--- src/rtl/instr_queue_pkg.sv ---
// Shared configuration and payload types for the multi-thread instruction queue.
package instr_queue_pkg;

    localparam int unsigned NUM_THREADS  = 2;
    localparam int unsigned THREAD_WIDTH = (NUM_THREADS > 1) ? $clog2(NUM_THREADS) : 1;
    localparam int unsigned XLEN         = 32;
    localparam int unsigned INSTR_WIDTH  = 32;
    localparam int unsigned DEPTH        = 8;
    localparam int unsigned AF_THRESH    = 2;
    localparam int unsigned CNT_WIDTH    = $clog2(DEPTH) + 1;

    // One fetched instruction as stored in a thread queue.
    typedef struct packed {
        logic [THREAD_WIDTH-1:0] thread_id;
        logic [XLEN-1:0]         pc;
        logic [INSTR_WIDTH-1:0]  instr;
    } iq_entry_t;

    // Per-thread occupancy status.
    typedef struct packed {
        logic [CNT_WIDTH-1:0] count;
        logic                 empty;
        logic                 almost_full;
    } iq_status_t;

endpackage

--- src/rtl/thread_fifo.sv ---
// Single-thread first-word-fall-through FIFO with synchronous flush.
// Ports: clk/rst (async active-low), push/push_data write side, pop/head
// read side (head valid whenever !empty), flush clears the queue at the
// next edge, count/empty/full/almost_full report registered occupancy.
module thread_fifo #(
    parameter int unsigned DEPTH     = 8,
    parameter int unsigned AF_THRESH = 2,
    parameter type         entry_t   = logic [31:0]
) (
    input  logic                       clk,
    input  logic                       rst,
    input  logic                       push,
    input  entry_t                     push_data,
    input  logic                       pop,
    input  logic                       flush,
    output entry_t                     head,
    output logic [$clog2(DEPTH):0]     count,
    output logic                       empty,
    output logic                       full,
    output logic                       almost_full
);

    localparam int unsigned PTR_W = $clog2(DEPTH);
    localparam int unsigned CNT_W = PTR_W + 1;

    entry_t             mem [DEPTH];
    logic [PTR_W-1:0]   wr_ptr;
    logic [PTR_W-1:0]   rd_ptr;
    logic               do_push;
    logic               do_pop;

    assign empty       = (count == '0);
    assign full        = (count == CNT_W'(DEPTH));
    assign almost_full = ((32'(DEPTH) - 32'(count)) <= AF_THRESH);
    assign head        = mem[rd_ptr];

    // Flush wins over any same-cycle push/pop.
    assign do_push = push && !full && !flush;
    assign do_pop  = pop && !empty && !flush;

    // Storage carries no reset; contents are meaningless until written.
    always_ff @(posedge clk) begin
        if (do_push) begin
            mem[wr_ptr] <= push_data;
        end
    end

    // Pointer and occupancy bookkeeping.
    always_ff @(posedge clk or negedge rst) begin
        if (!rst) begin
            wr_ptr <= '0;
            rd_ptr <= '0;
            count  <= '0;
        end else if (flush) begin
            wr_ptr <= '0;
            rd_ptr <= '0;
            count  <= '0;
        end else begin
            if (do_push) begin
                wr_ptr <= wr_ptr + PTR_W'(1);
            end
            if (do_pop) begin
                rd_ptr <= rd_ptr + PTR_W'(1);
            end
            case ({do_push, do_pop})
                2'b10:   count <= count + CNT_W'(1);
                2'b01:   count <= count - CNT_W'(1);
                default: count <= count;
            endcase
        end
    end

endmodule

--- src/rtl/instr_queue.sv ---
// Multi-thread instruction buffer between fetch and decode.
// One FWFT queue per hardware thread; fetch entries are demuxed by thread id,
// one entry per cycle is offered to decode chosen round-robin among non-empty,
// non-flushing threads. Ports: fetch_* write side with per-thread
// fetch_ready_o/almost_full_o backpressure, flush_i per-thread redirect,
// issue_* / decode_ack_i / stall_i read side, empty_o and packed count_o status.
// Configuration (thread count, widths, depth, threshold) lives in instr_queue_pkg.
module instr_queue
    import instr_queue_pkg::*;
(
    input  logic                            clk,
    input  logic                            rst,
    input  logic                            fetch_valid_i,
    input  logic [THREAD_WIDTH-1:0]         fetch_thread_i,
    input  logic [XLEN-1:0]                 fetch_pc_i,
    input  logic [INSTR_WIDTH-1:0]          fetch_instr_i,
    output logic [NUM_THREADS-1:0]          fetch_ready_o,
    output logic [NUM_THREADS-1:0]          almost_full_o,
    input  logic [NUM_THREADS-1:0]          flush_i,
    input  logic                            stall_i,
    output logic                            issue_valid_o,
    output logic [THREAD_WIDTH-1:0]         issue_thread_o,
    output logic [XLEN-1:0]                 issue_pc_o,
    output logic [INSTR_WIDTH-1:0]          issue_instr_o,
    input  logic                            decode_ack_i,
    output logic [NUM_THREADS-1:0]          empty_o,
    output logic [NUM_THREADS*CNT_WIDTH-1:0] count_o
);

    iq_entry_t                 fetch_entry;
    iq_entry_t                 head [NUM_THREADS];
    iq_entry_t                 sel_entry;
    iq_status_t                status [NUM_THREADS];
    logic [NUM_THREADS-1:0]    full;
    logic [NUM_THREADS-1:0]    push_en;
    logic [NUM_THREADS-1:0]    pop_en;
    logic [NUM_THREADS-1:0]    eligible;
    logic [THREAD_WIDTH-1:0]   rr_ptr;
    logic [THREAD_WIDTH-1:0]   sel;
    logic                      any_eligible;
    logic                      issue_pop;

    assign fetch_entry = '{thread_id: fetch_thread_i, pc: fetch_pc_i, instr: fetch_instr_i};

    // Per-thread queues plus push demux and status fan-out.
    for (genvar t = 0; t < NUM_THREADS; t++) begin : g_thread
        // Out-of-range thread ids never match, so such pushes are dropped.
        assign push_en[t] = fetch_valid_i && (32'(fetch_thread_i) == t) &&
                            !full[t] && !flush_i[t];
        assign pop_en[t]  = issue_pop && (32'(sel) == t);
        assign eligible[t] = !status[t].empty && !flush_i[t];

        thread_fifo #(
            .DEPTH     (DEPTH),
            .AF_THRESH (AF_THRESH),
            .entry_t   (iq_entry_t)
        ) u_fifo (
            .clk         (clk),
            .rst         (rst),
            .push        (push_en[t]),
            .push_data   (fetch_entry),
            .pop         (pop_en[t]),
            .flush       (flush_i[t]),
            .head        (head[t]),
            .count       (status[t].count),
            .empty       (status[t].empty),
            .full        (full[t]),
            .almost_full (status[t].almost_full)
        );

        assign fetch_ready_o[t] = !full[t];
        assign almost_full_o[t] = status[t].almost_full;
        assign empty_o[t]       = status[t].empty;
        assign count_o[t*CNT_WIDTH +: CNT_WIDTH] = status[t].count;
    end

    // Round-robin pick: first eligible thread at or after rr_ptr, with wrap.
    always_comb begin
        logic [THREAD_WIDTH-1:0] cand;
        sel          = '0;
        any_eligible = 1'b0;
        cand         = '0;
        for (int unsigned k = 0; k < NUM_THREADS; k++) begin
            cand = THREAD_WIDTH'((32'(rr_ptr) + k) % NUM_THREADS);
            if (!any_eligible && eligible[cand]) begin
                any_eligible = 1'b1;
                sel          = cand;
            end
        end
    end

    assign issue_valid_o = any_eligible && !stall_i;
    assign issue_pop     = issue_valid_o && decode_ack_i;
    assign sel_entry     = head[sel];

    // Data is forced to zero when nothing is offered so it never shows
    // uninitialised storage.
    assign issue_thread_o = issue_valid_o ? sel_entry.thread_id : '0;
    assign issue_pc_o     = issue_valid_o ? sel_entry.pc        : '0;
    assign issue_instr_o  = issue_valid_o ? sel_entry.instr     : '0;

    // Round-robin pointer advances past the thread that was just consumed.
    always_ff @(posedge clk or negedge rst) begin
        if (!rst) begin
            rr_ptr <= '0;
        end else if (issue_pop) begin
            rr_ptr <= THREAD_WIDTH'((32'(sel) + 32'd1) % NUM_THREADS);
        end
    end

endmodule

--- config.mk ---
export PLATFORM = asap7
export DESIGN_NAME = instr_queue
export DESIGN_NICKNAME = d
export VERILOG_FILES = /design/src/rtl/instr_queue_pkg.sv /design/src/rtl/thread_fifo.sv /design/src/rtl/instr_queue.sv
export SDC_FILE = /design/constraint.sdc
export NUM_CORES = 1
export LEC_CHECK = 0
export ABC_AREA = 1
export BUFFER_PORTS_ARGS = -buffer_cell BUFx4_ASAP7_75t_R
export CORE_MARGIN = 1.5
export CORE_UTILIZATION = 60
export CORNER = WC
export CTS_CLUSTER_SIZE = 12
export DETAILED_ROUTE_END_ITERATION = 8
export PLACE_DENSITY = 0.87
export SETUP_SLACK_MARGIN = 30.0
export SLEW_MARGIN = 20
export SYNTH_ARGS = -nofsm -noshare
export SYNTH_HDL_FRONTEND = slang
export SYNTH_SLANG_ARGS = --single-unit
export TNS_END_PERCENT = 10
--- constraint.sdc ---
# times in ps, capacitances in fF
create_clock -name clk -period 1450 [get_ports clk]
set_input_delay 145 -clock clk [delete_from_list [all_inputs] [get_ports clk]]
set_output_delay 145 -clock clk [all_outputs]
set_load 0.5 [all_outputs]
==> flow_summary.json, run 1 <==
{
  "globalRouteOverflowTotal": 0,
  "fmax_mhz": 921,
  "arrival_ps": 941,
  "first_global_vias": 42000,
  "maxSlewHeadroom_pct": 8.97,
  "finalWorstPathRequiredPeriod_ps": 1086,
  "drc": 0,
  "run_status": "completed",
  "detail_route.vias_per_cell": 8.51,
  "die_w_um": 37.1,
  "first_iter_violations": 1138,
  "worstSkewPairLatency_ps": 156,
  "post_drt_wl_per_cell_um": 2.71,
  "post_cts.repair.setup_buffers": 0,
  "top_count_cell_post_synth": "AO21x1",
  "rsz_0062_raised_after_global_routing": "no",
  "drtPass1Iterations": 4,
  "layout-drive-gt1-share_pct": 9.98,
  "grt_max_degree": 98,
  "timing.final.max_slew_violations": 0,
  "clock_pin_slew_on_the_worst_setup_and_hold_paths_ps": 19,
  "grt_pass1_wl_um": 22600,
  "dp.final_hpwl_um": 8220,
  "netlist_area_before_placement_um2": 699,
  "irDropWorstVdd_v": 0.00112,
  "period_share_pct": 74.9,
  "synth_top_area_share_pct": 43.4,
  "total_leakage_power_nw": 9510,
  "worst_slew_pin_slew_ps": 291,
  "critical_path_sink_type": "output port",
  "combPwrFrac_pct": 16.5,
  "io_buffer_count": 151,
  "design.die.area_um2": 1380,
  "cts_sinks": 1061,
  "power_per_cell_area_nw_per_um2": 2460,
  "num-nets-final": 5213,
  "antennaDiodeCount": 0,
  "setup-tns-final_ps": 0,
  "placement_rows": 126,
  "layout-area-overhead-vs-synth_pct": 2.18,
  "p_total_mw": 1.76,
  "criticalPathCategory": "reg -> out",
  "pin_count": 152,
  "setup_viol_count_final": 0,
  "postSynthRegisterBits": 1061,
  "cts_made_buffers": 98,
  "core_region_area_um2": 1160,
  "place.gp.congestion": 0.561,
  "clockRootBuffer": "BUFx8",
  "finalHoldViolations": 0,
  "cts_htree_levels": 3,
  "postSynthAreaPerCell_um2": 0.132,
  "clockPowerShare_pct": 34.4,
  "cpPeakStageDelay_ps": 146,
  "cell_internal_pwr_mw": 1.33,
  "crit_path_cell_trace": "NAND2x1 > INVx1 > AOI21x1 > OAI21x1 > BUFx5 > INVx4 > BUFx2 > AO21x1 > AOI21x1 > BUFx4",
  "worst_clock_skew_ps": 16.5,
  "yosys-top-cells-area": "DFFHQNx1 (43%), AO21x1 (29%), NOR2x1 (13%), BUFx2 (3.2%), BUFx12f (2.9%)",
  "sequential_area_share_after_synthesis_pct": 44.5,
  "reported_max_cap_violation_count": 0,
  "asyncSetResetFlopFracSynth_pct": 1.98,
  "clock_tree.buffer_depth": 3,
  "cp_slowest_cell": "BUFx2",
  "crit_path_max_fanout": 68,
  "critical_path_required_ps": 1305,
  "drt_wl_total_um": 14800,
  "start_util_pct": 60.2,
  "vias": 46500,
  "tritoncts": "built",
  "synth_commonest_cells": "AO21x1 (2,351), NOR2x1 (1,045), DFFHQNx1 (1,040), BUFx2 (305), AO21x2 (113)",
  "worst_setup_path_start_kind": "register",
  "netlist-cell-type-count": 34,
  "synth-warning-count": 1,
  "pwr-share-seq_pct": 49.1,
  "ant_nets": 0,
  "critical_path.most_common_cell": "AOI21x1",
  "grtUsageTotal_pct": 12.5,
  "power.switching_mw": 0.422,
  "min-delay-path-class": "in -> async",
  "post_synth_inst_count": 5301,
  "die-height_um": 37.1,
  "yosys_most_used_dff": "DFFHQNx1",
  "yosysTopAreaCell": "DFFHQNx1",
  "switching_portion_of_total_power_pct": 23.9
}
power by group through the flow:
stage,sequential [mW],combinational (mW),clock [mW]
after floorplan,0.876,0.249,0
after CTS,0.864,0.286,0.605
final,0.865,0.291,0.606
after global routing,0.868,0.304,0.628
after global placement,0.881,0.281,0
after detailed placement,0.881,0.284,0
worst paths after layout:
kind | startpoint | to | slack, ps | cells after the start
max | g_thread[1].u_fifo.count[2] | issue_instr_o[12] | 364 | 10
min | rst | g_thread[0].u_fifo.count[1] | 24 | 2
max reg2reg | g_thread[0].u_fifo.count[2] | g_thread[1].u_fifo.count[1] | 558 | 11
min reg2reg | g_thread[1].u_fifo.mem[7][64] | g_thread[1].u_fifo.mem[7][64] | 75 | 1
max in group asynchronous | rst | g_thread[0].u_fifo.rd_ptr[2] | 1385 | 2
min in group clk | flush_i[1] | g_thread[1].u_fifo.rd_ptr[0] | 45 | 3
cells in the final DEF, fill, tap and decap left out, types with 5 or more instances in the layout:
| cell | netlist | routed |
|---|---|---|
| BUFx8 | 0 | 9 |
| DFFASRHQNx1 | 21 | 21 |
| DFFHQNx1 | 1040 | 1040 |
| BUFx2 | 305 | 13 |
| TIEHIx1 | 1 | 21 |
| NAND2x1 | 25 | 25 |
| NAND2x2 | 7 | 7 |
| AND2x4 | 7 | 7 |
| BUFx3 | 85 | 17 |
| AOI21x1 | 72 | 72 |
| INVx4 | 1 | 9 |
| AO21x1 | 2351 | 2351 |
| BUFx16f | 0 | 112 |
| INVx1 | 37 | 29 |
| AND2x2 | 7 | 7 |
| OAI21x1 | 11 | 11 |
| BUFx5 | 0 | 25 |
| AO21x2 | 113 | 113 |
| AND3x1 | 6 | 6 |
| AND3x4 | 12 | 12 |
| NOR2x1 | 1045 | 1045 |
| OA21x2 | 5 | 5 |
| BUFx6f | 37 | 5 |
| BUFx4 | 0 | 151 |
worst max-delay path: cells and delay by family (launching register included):
family,cells,cell delay [ps]
AO/OA/AOI/OAI,4,118
buffers and inverters,5,439
flip-flops,1,128
AND/OR/NAND/NOR,1,53
per-stage QoR:
stage | hold slack [ps] | setup WS [ps] | cell area (um^2) | utilization (%) | std cells
2_1_floorplan | 71.4 | 831 | 700 | - | 5321
3_3_place_gp | 73.8 | 507 | 675 | 58.1 | 5327
3_5_place_dp | 74.5 | 497 | 675 | 58.2 | 5329
4_1_cts | 15.9 | 372 | 707 | 60.9 | 5441
5_1_grt | 15.5 | 327 | 715 | 61.6 | 5466
6_report | 23.6 | 364 | 715 | 61.6 | 5466
per-layer routing:
metal  wire length (um)  global-route usage [%]  share of wire [%]  vias to the layer above
M7                    0                       0                  0                        -
M3                 7110                    25.0                 48                     3559
M5                  257                    1.91                1.7                        4
M2                 5240                    30.2                 35                    25100
M1                    -                       -                  -                    17600
M4                 2170                    3.57                 15                      307
M6                   23                       0               0.16                        0
repair_timing:
action | CTS | global route
hold endpoints to repair | 21 | 0
resized for setup | 0 | 0
hold buffers | 1 | 0
sequential cells by signal, indices dropped and copies added (netlist names):
register	count
g_thread.u_fifo.mem	1040
g_thread.u_fifo.count	8
g_thread.u_fifo.rd_ptr	6
g_thread.u_fifo.wr_ptr	6
rr_ptr	1
cell type report:
type | instances | area (um^2)
fill | 5376 | 446
multi-input combinational | 3684 | 330
sequential | 1061 | 311
clock buffer | 107 | 31.0
timing repair buffer | 230 | 29.5
tap | 316 | 9.21
inverter | 43 | 2.36
tie | 21 | 0.919
clock inverter | 4 | 0.554
cell families (layout without fill, tap and decap cells):
family	after synthesis	count (layout)	share of synthesized area [%]
AOI/OAI and AO/OA	2556	2556	32.6
other	1	21	0.00625
buffers and inverters	555	384	8.32
and+or+nand+nor	1122	1122	14.4
xor gates and xnor gates	4	4	0.0917
adders and majority gates	2	2	0.0584
DFF	1061	1061	44.5
No activity file was read; power rests on OpenSTA's default activity.
==> run 2, diff against run 1 <==
--- a/config.mk
+++ b/config.mk
@@ -8,11 +8,11 @@
 export ABC_AREA = 1
 export BUFFER_PORTS_ARGS = -buffer_cell BUFx4_ASAP7_75t_R
 export CORE_MARGIN = 1.5
-export CORE_UTILIZATION = 60
+export CORE_UTILIZATION = 56
 export CORNER = WC
 export CTS_CLUSTER_SIZE = 12
 export DETAILED_ROUTE_END_ITERATION = 8
-export PLACE_DENSITY = 0.87
+export PLACE_DENSITY = 0.86
 export SETUP_SLACK_MARGIN = 30.0
 export SLEW_MARGIN = 20
 export SYNTH_ARGS = -nofsm -noshare
==> constraint.sdc (replaced) <==
# times in ps, capacitances in fF
create_clock -name clk -period 922 [get_ports clk]
set_input_delay 92.2 -clock clk [delete_from_list [all_inputs] [get_ports clk]]
set_output_delay 92.2 -clock clk [all_outputs]
set_load 0.5 [all_outputs]
==> flow_summary.json, run 2 (synthesis gave the netlist of run 1 again) <==
{
  "fmax_mhz": 1170,
  "irDropWorstVdd_v": 0.00215,
  "instances_no_fill": 5562,
  "top_regs": "g_thread.u_fifo.mem: 1040 flops, g_thread.u_fifo.count: 8 flops",
  "finalHoldViolations": 0,
  "worst_slew_pin_slew_ps": 307,
  "period_share_pct": 92.9,
  "post-route-cell-area_um2": 720,
  "io_buffer_count": 151,
  "grt_max_degree": 110,
  "ant_nets": 0,
  "pin_count": 152,
  "dpl_cell_area_um2": 680,
  "die_w_um": 38.3,
  "run_status": "completed",
  "total_leakage_power_nw": 9490,
  "globalRouteOverflowTotal": 0,
  "first_global_vias": 41900,
  "clockRootBuffer": "BUFx8",
  "vias": 46900,
  "finalWorstPathRequiredPeriod_ps": 856,
  "drtPass1Iterations": 7,
  "grtUsageTotal_pct": 11.6,
  "mostFrequentLayoutCell": "AO21x1",
  "core_region_area_um2": 1240,
  "critical_path_sink_type": "output port",
  "power_per_cell_area_nw_per_um2": 3880,
  "num-nets-final": 5296,
  "post-route-util_pct": 58.1,
  "whs_ps": 12.0,
  "start_util_pct": 56.4,
  "maxSlewHeadroom_pct": 3.98,
  "die-height_um": 38.3,
  "clock_tree.buffer_depth": 3,
  "place.gp.congestion": 0.561,
  "cts_sinks": 1061,
  "criticalPathCategory": "reg -> out",
  "design.die.area_um2": 1470,
  "dp.final_hpwl_um": 8270,
  "crit_path_max_fanout": 32,
  "worst_setup_path_start_kind": "register",
  "post_drt_wl_per_cell_um": 2.63,
  "n_fill_cell": 5750,
  "tritoncts": "built",
  "rsz_0062_raised_after_global_routing": "yes",
  "setup-tns-final_ps": 0,
  "timing.final.max_slew_violations": 0,
  "arrival_ps": 764,
  "min-delay-path-class": "in -> reg",
  "worst_clock_skew_ps": 26.4,
  "worstSkewPairLatency_ps": 164,
  "layout-area-overhead-vs-synth_pct": 3.01,
  "clock_pin_slew_on_the_worst_setup_and_hold_paths_ps": 21,
  "largest_register_ff_count": 1040,
  "antennaDiodeCount": 0,
  "reported_max_cap_violation_count": 0,
  "cts_made_buffers": 98,
  "drc": 0,
  "layout.cells.most_common_list": "AO21x1 (2,351), NOR2x1 (1,045), DFFHQNx1 (1,040)",
  "total_instance_count_after_detailed_placement": 5371,
  "dpl_worst_slack_ps": 171,
  "detail_route.vias_per_cell": 8.43,
  "drt_wl_total_um": 14600,
  "layout-drive-gt1-share_pct": 11.5,
  "p_total_mw": 2.79,
  "timing.final.ws_setup_ps": 65.6,
  "placement_rows": 130,
  "setup_viol_count_final": 0,
  "first_iter_violations": 1148,
  "top_register": "g_thread.u_fifo.mem",
  "cts_htree_levels": 3,
  "critical_path_required_ps": 830,
  "grt_pass1_wl_um": 22500
}
## run 2: changes by cell type in the layout (fill, tap and decap cells not counted), moves of 4 or more
cell / change
BUFx2: +77
BUFx6f: +28
BUFx16f: -14
BUFx5: -8
BUFx12f: -4
BUFx3: +4
## run 2: cell type report
cell class / instances / area, um^2 / share of cell area (%)
Tie cell: 21 / 0.919 / 0.127
Clock inverter: 6 / 2.33 / 0.324
Tap cell: 326 / 9.51 / 1.32
Timing Repair Buffer: 313 / 32.7 / 4.54
Inverter: 43 / 2.36 / 0.328
Multi-Input combinational cell: 3684 / 330 / 45.8
Clock buffer: 108 / 31.5 / 4.37
Sequential cell: 1061 / 311 / 43.2
## run 2: layer usage
metal  vias up  global-route usage, %  wire length (um)
M2       25400                   28.8              5370
M5          12                   1.67               248
M3        3432                   23.2              6970
M7           -                 0.0450                 4
M6           2                 0.0208                11
M4         274                   2.57              2040
M1       17800                      -                 -
## run 2: worst max-delay path: stages, from the launching register on
cell	delay [ps]
DFFASRHQNx1	132
NAND2x1	48
OAI21x1	28
AOI21x1	66
INVx4	89
BUFx2	107
AOI21x1	44
BUFx4	48
## run 2: final timing paths
check	slack, ps	from	to	cells past startpoint
hold reg to reg	74	g_thread[1].u_fifo.mem[7][64]	g_thread[1].u_fifo.mem[7][64]	1
max in group asynchronous	841	rst	g_thread[0].u_fifo.rd_ptr[1]	4
setup / recovery	66	g_thread[0].u_fifo.count[2]	issue_pc_o[9]	7
setup reg to reg	184	g_thread[0].u_fifo.count[2]	g_thread[1].u_fifo.count[2]	11
hold / removal	12	flush_i[1]	g_thread[1].u_fifo.rd_ptr[1]	4
min in group asynchronous	28	rst	g_thread[0].u_fifo.count[1]	4
## run 2: timing repair
item,in CTS,in global routing
hold buffers,71,0
setup buffers,0,0
endpoints found under the hold margin,1051,0
setup endpoints to repair,1,16
gates resized for setup,1,2
## run 2: report_power, final
group	total (mW)	internal (mW)	switching, mW
Sequential	1.36	1.27	0.0808
Combinational	0.456	0.260	0.190
Clock	0.980	0.577	0.403
Total	2.79	2.11	0.674
==> run 3, diff against run 2 <==
--- a/config.mk
+++ b/config.mk
@@ -12,7 +12,7 @@
 export CORNER = WC
 export CTS_CLUSTER_SIZE = 12
 export DETAILED_ROUTE_END_ITERATION = 8
-export PLACE_DENSITY = 0.86
+export PLACE_DENSITY_LB_ADDON = 0.05
 export SETUP_SLACK_MARGIN = 30.0
 export SLEW_MARGIN = 20
 export SYNTH_ARGS = -nofsm -noshare
==> flow_summary.json, run 3 (synthesis gave the netlist of run 1 again) <==
{
  "run_status": "completed",
  "top_regs": "g_thread.u_fifo.mem: 1040 flops, g_thread.u_fifo.count: 8 flops",
  "placement_rows": 130,
  "first_global_vias": 40700,
  "timing.critical_path.from": "g_thread[1].u_fifo.rd_ptr[0]",
  "layout-drive-gt1-share_pct": 11.6,
  "finalWorstPathRequiredPeriod_ps": 867,
  "worst_setup_path_start_kind": "register",
  "routed-wl-m4_um": 1650,
  "detail_route.wirelength.m2_um": 6740,
  "vias": 46600,
  "power.switching_mw": 0.673,
  "combPwrFrac_pct": 16.4,
  "largest_register_ff_count": 1040,
  "cts_htree_levels": 3,
  "timing.reg2reg.setup_slack_ps": 208,
  "setup_viol_count_final": 0,
  "dr_wl_m3_um": 7250,
  "antennaDiodeCount": 0,
  "die_w_um": 38.3,
  "worstSkewPairLatency_ps": 160,
  "criticalPathCategory": "reg -> out",
  "final-seq-area_um2": 311,
  "clockPowerShare_pct": 34.8,
  "reg2regPathDepth": 11,
  "timing.final.max_slew_violations": 0,
  "fmax_mhz": 1150,
  "maxSlewHeadroom_pct": 19.2,
  "design.die.area_um2": 1470,
  "pin_count": 152,
  "post-route-util_pct": 58.1,
  "drtPass1Iterations": 4,
  "arrival_ps": 775,
  "num-nets-final": 5306,
  "place.gp.congestion": 0.550,
  "io_buffer_count": 151,
  "top_register": "g_thread.u_fifo.mem",
  "die-height_um": 38.3,
  "n_fill_cell": 6560,
  "post_drt_wl_per_cell_um": 2.85,
  "grt_pass1_wl_um": 23600,
  "end_point_of_the_critical_path": "issue_instr_o[5]",
  "rsz_0062_raised_after_global_routing": "yes",
  "cell_internal_pwr_mw": 2.09,
  "detail_route.vias_per_cell": 8.36,
  "period_share_pct": 94.0,
  "instances_no_fill": 5570,
  "min-delay-path-class": "in -> reg",
  "regToRegStartpoint": "g_thread[0].u_fifo.count[2]",
  "cts_sinks": 1061,
  "critical_path_required_ps": 830,
  "total_leakage_power_nw": 9530,
  "cts_made_buffers": 98,
  "pwr-share-seq_pct": 48.8,
  "start_util_pct": 56.4,
  "reported_max_cap_violation_count": 0,
  "grt_max_degree": 89,
  "total_instance_count_after_detailed_placement": 5378,
  "clockRootBuffer": "BUFx8",
  "globalRouteOverflowTotal": 0,
  "dp.final_hpwl_um": 8650,
  "clock_tree.buffer_depth": 3,
  "crit-reg2reg-capture": "g_thread[1].u_fifo.count[2]",
  "worst_slew_pin_slew_ps": 259,
  "finalHoldViolations": 0,
  "tritoncts": "built",
  "setup-tns-final_ps": 0,
  "drc": 0,
  "layout.cells.most_common_list": "AO21x1 (2,351), NOR2x1 (1,045), DFFHQNx1 (1,040)",
  "power_per_cell_area_nw_per_um2": 3860,
  "switching_portion_of_total_power_pct": 24.2,
  "clock_pin_slew_on_the_worst_setup_and_hold_paths_ps": 19,
  "drt_wl_total_um": 15900,
  "irDropWorstVdd_v": 0.00201,
  "critical_path_sink_type": "output port",
  "crit_path_max_fanout": 68,
  "first_iter_violations": 955,
  "mostFrequentLayoutCell": "AO21x1",
  "multiInputGateArea_um2": 330,
  "layout-area-overhead-vs-synth_pct": 2.93,
  "post_cts.repair.setup_buffers": 0,
  "ant_nets": 0,
  "worst_clock_skew_ps": 17.5,
  "core_region_area_um2": 1240,
  "grtUsageTotal_pct": 12.5
}
-- run 3: worst max-delay path, stage by stage, from the launching register on --
cell,delay [ps]
DFFASRHQNx1,143
BUFx5,98
BUFx4f,92
AO21x1,48
AO21x1,34
AO21x1,31
AO21x1,35
AOI21x1,34
BUFx4,56
-- run 3: area by class of cell --
cell class | count | share of cell area [%]
Timing Repair Buffer | 323 | 4.67
Tap cell | 326 | 1.32
Sequential cell | 1061 | 43.2
Tie cell | 21 | 0.128
Clock buffer | 105 | 4.29
Inverter | 43 | 0.332
Clock inverter | 7 | 0.203
Multi-Input combinational cell | 3684 | 45.8
-- run 3: worst min path at each step --
stage               slack (ps)                            end  depth (start not counted)                          start
floorplan                   64    g_thread[0].u_fifo.count[0]                          0                            rst
global placement            74  g_thread[1].u_fifo.mem[7][64]                          1  g_thread[1].u_fifo.mem[7][64]
detailed placement          74  g_thread[1].u_fifo.mem[3][64]                          1  g_thread[1].u_fifo.mem[3][64]
CTS                          1   g_thread[1].u_fifo.rd_ptr[0]                          4                     flush_i[1]
global route                 2   g_thread[1].u_fifo.rd_ptr[0]                          4                     flush_i[1]
finish                      15   g_thread[1].u_fifo.rd_ptr[0]                          4                     flush_i[1]
-- run 3: what timing repair did --
| action | CTS | global route |
|---|---|---|
| hold endpoints to repair | 1056 | 0 |
| hold buffers | 70 | 0 |
| gates cloned | 0 | 0 |
| resized for setup | 1 | 5 |
| endpoints found under the setup margin | 3 | 30 |
-- run 3: metal layers --
metal / up-vias / GRT usage (%) / share of wire [%]
M6: 0 / 0 / 0
M5: 0 / 1.68 / 1.4
M7: - / 0 / 0
M3: 2641 / 24.2 / 46
M1: 17800 / - / -
M4: 242 / 2.64 / 10
M2: 25900 / 32.6 / 42
-- run 3: power by group through the flow --
stage / Clock (mW) / Combinational [mW] / Sequential (mW)
4_1_cts: 0.973 / 0.454 / 1.36
3_3_place_gp: 0 / 0.446 / 1.38
3_5_place_dp: 0 / 0.447 / 1.38
6_report: 0.967 / 0.454 / 1.36
5_1_grt: 1.01 / 0.477 / 1.36
2_1_floorplan: 0 / 0.387 / 1.38
-- run 3: metrics by stage --
step                setup WS (ps)  hold WS [ps]  total power, mW  instance area (um^2)
finish                       54.9          14.7             2.78                   720
global route                 22.3          2.30             2.85                   720
CTS                          35.7          1.46             2.78                   717
detailed placement            190          73.7             1.83                   680
global placement              195          73.9             1.83                   680
floorplan                     354          64.0             1.76                   700
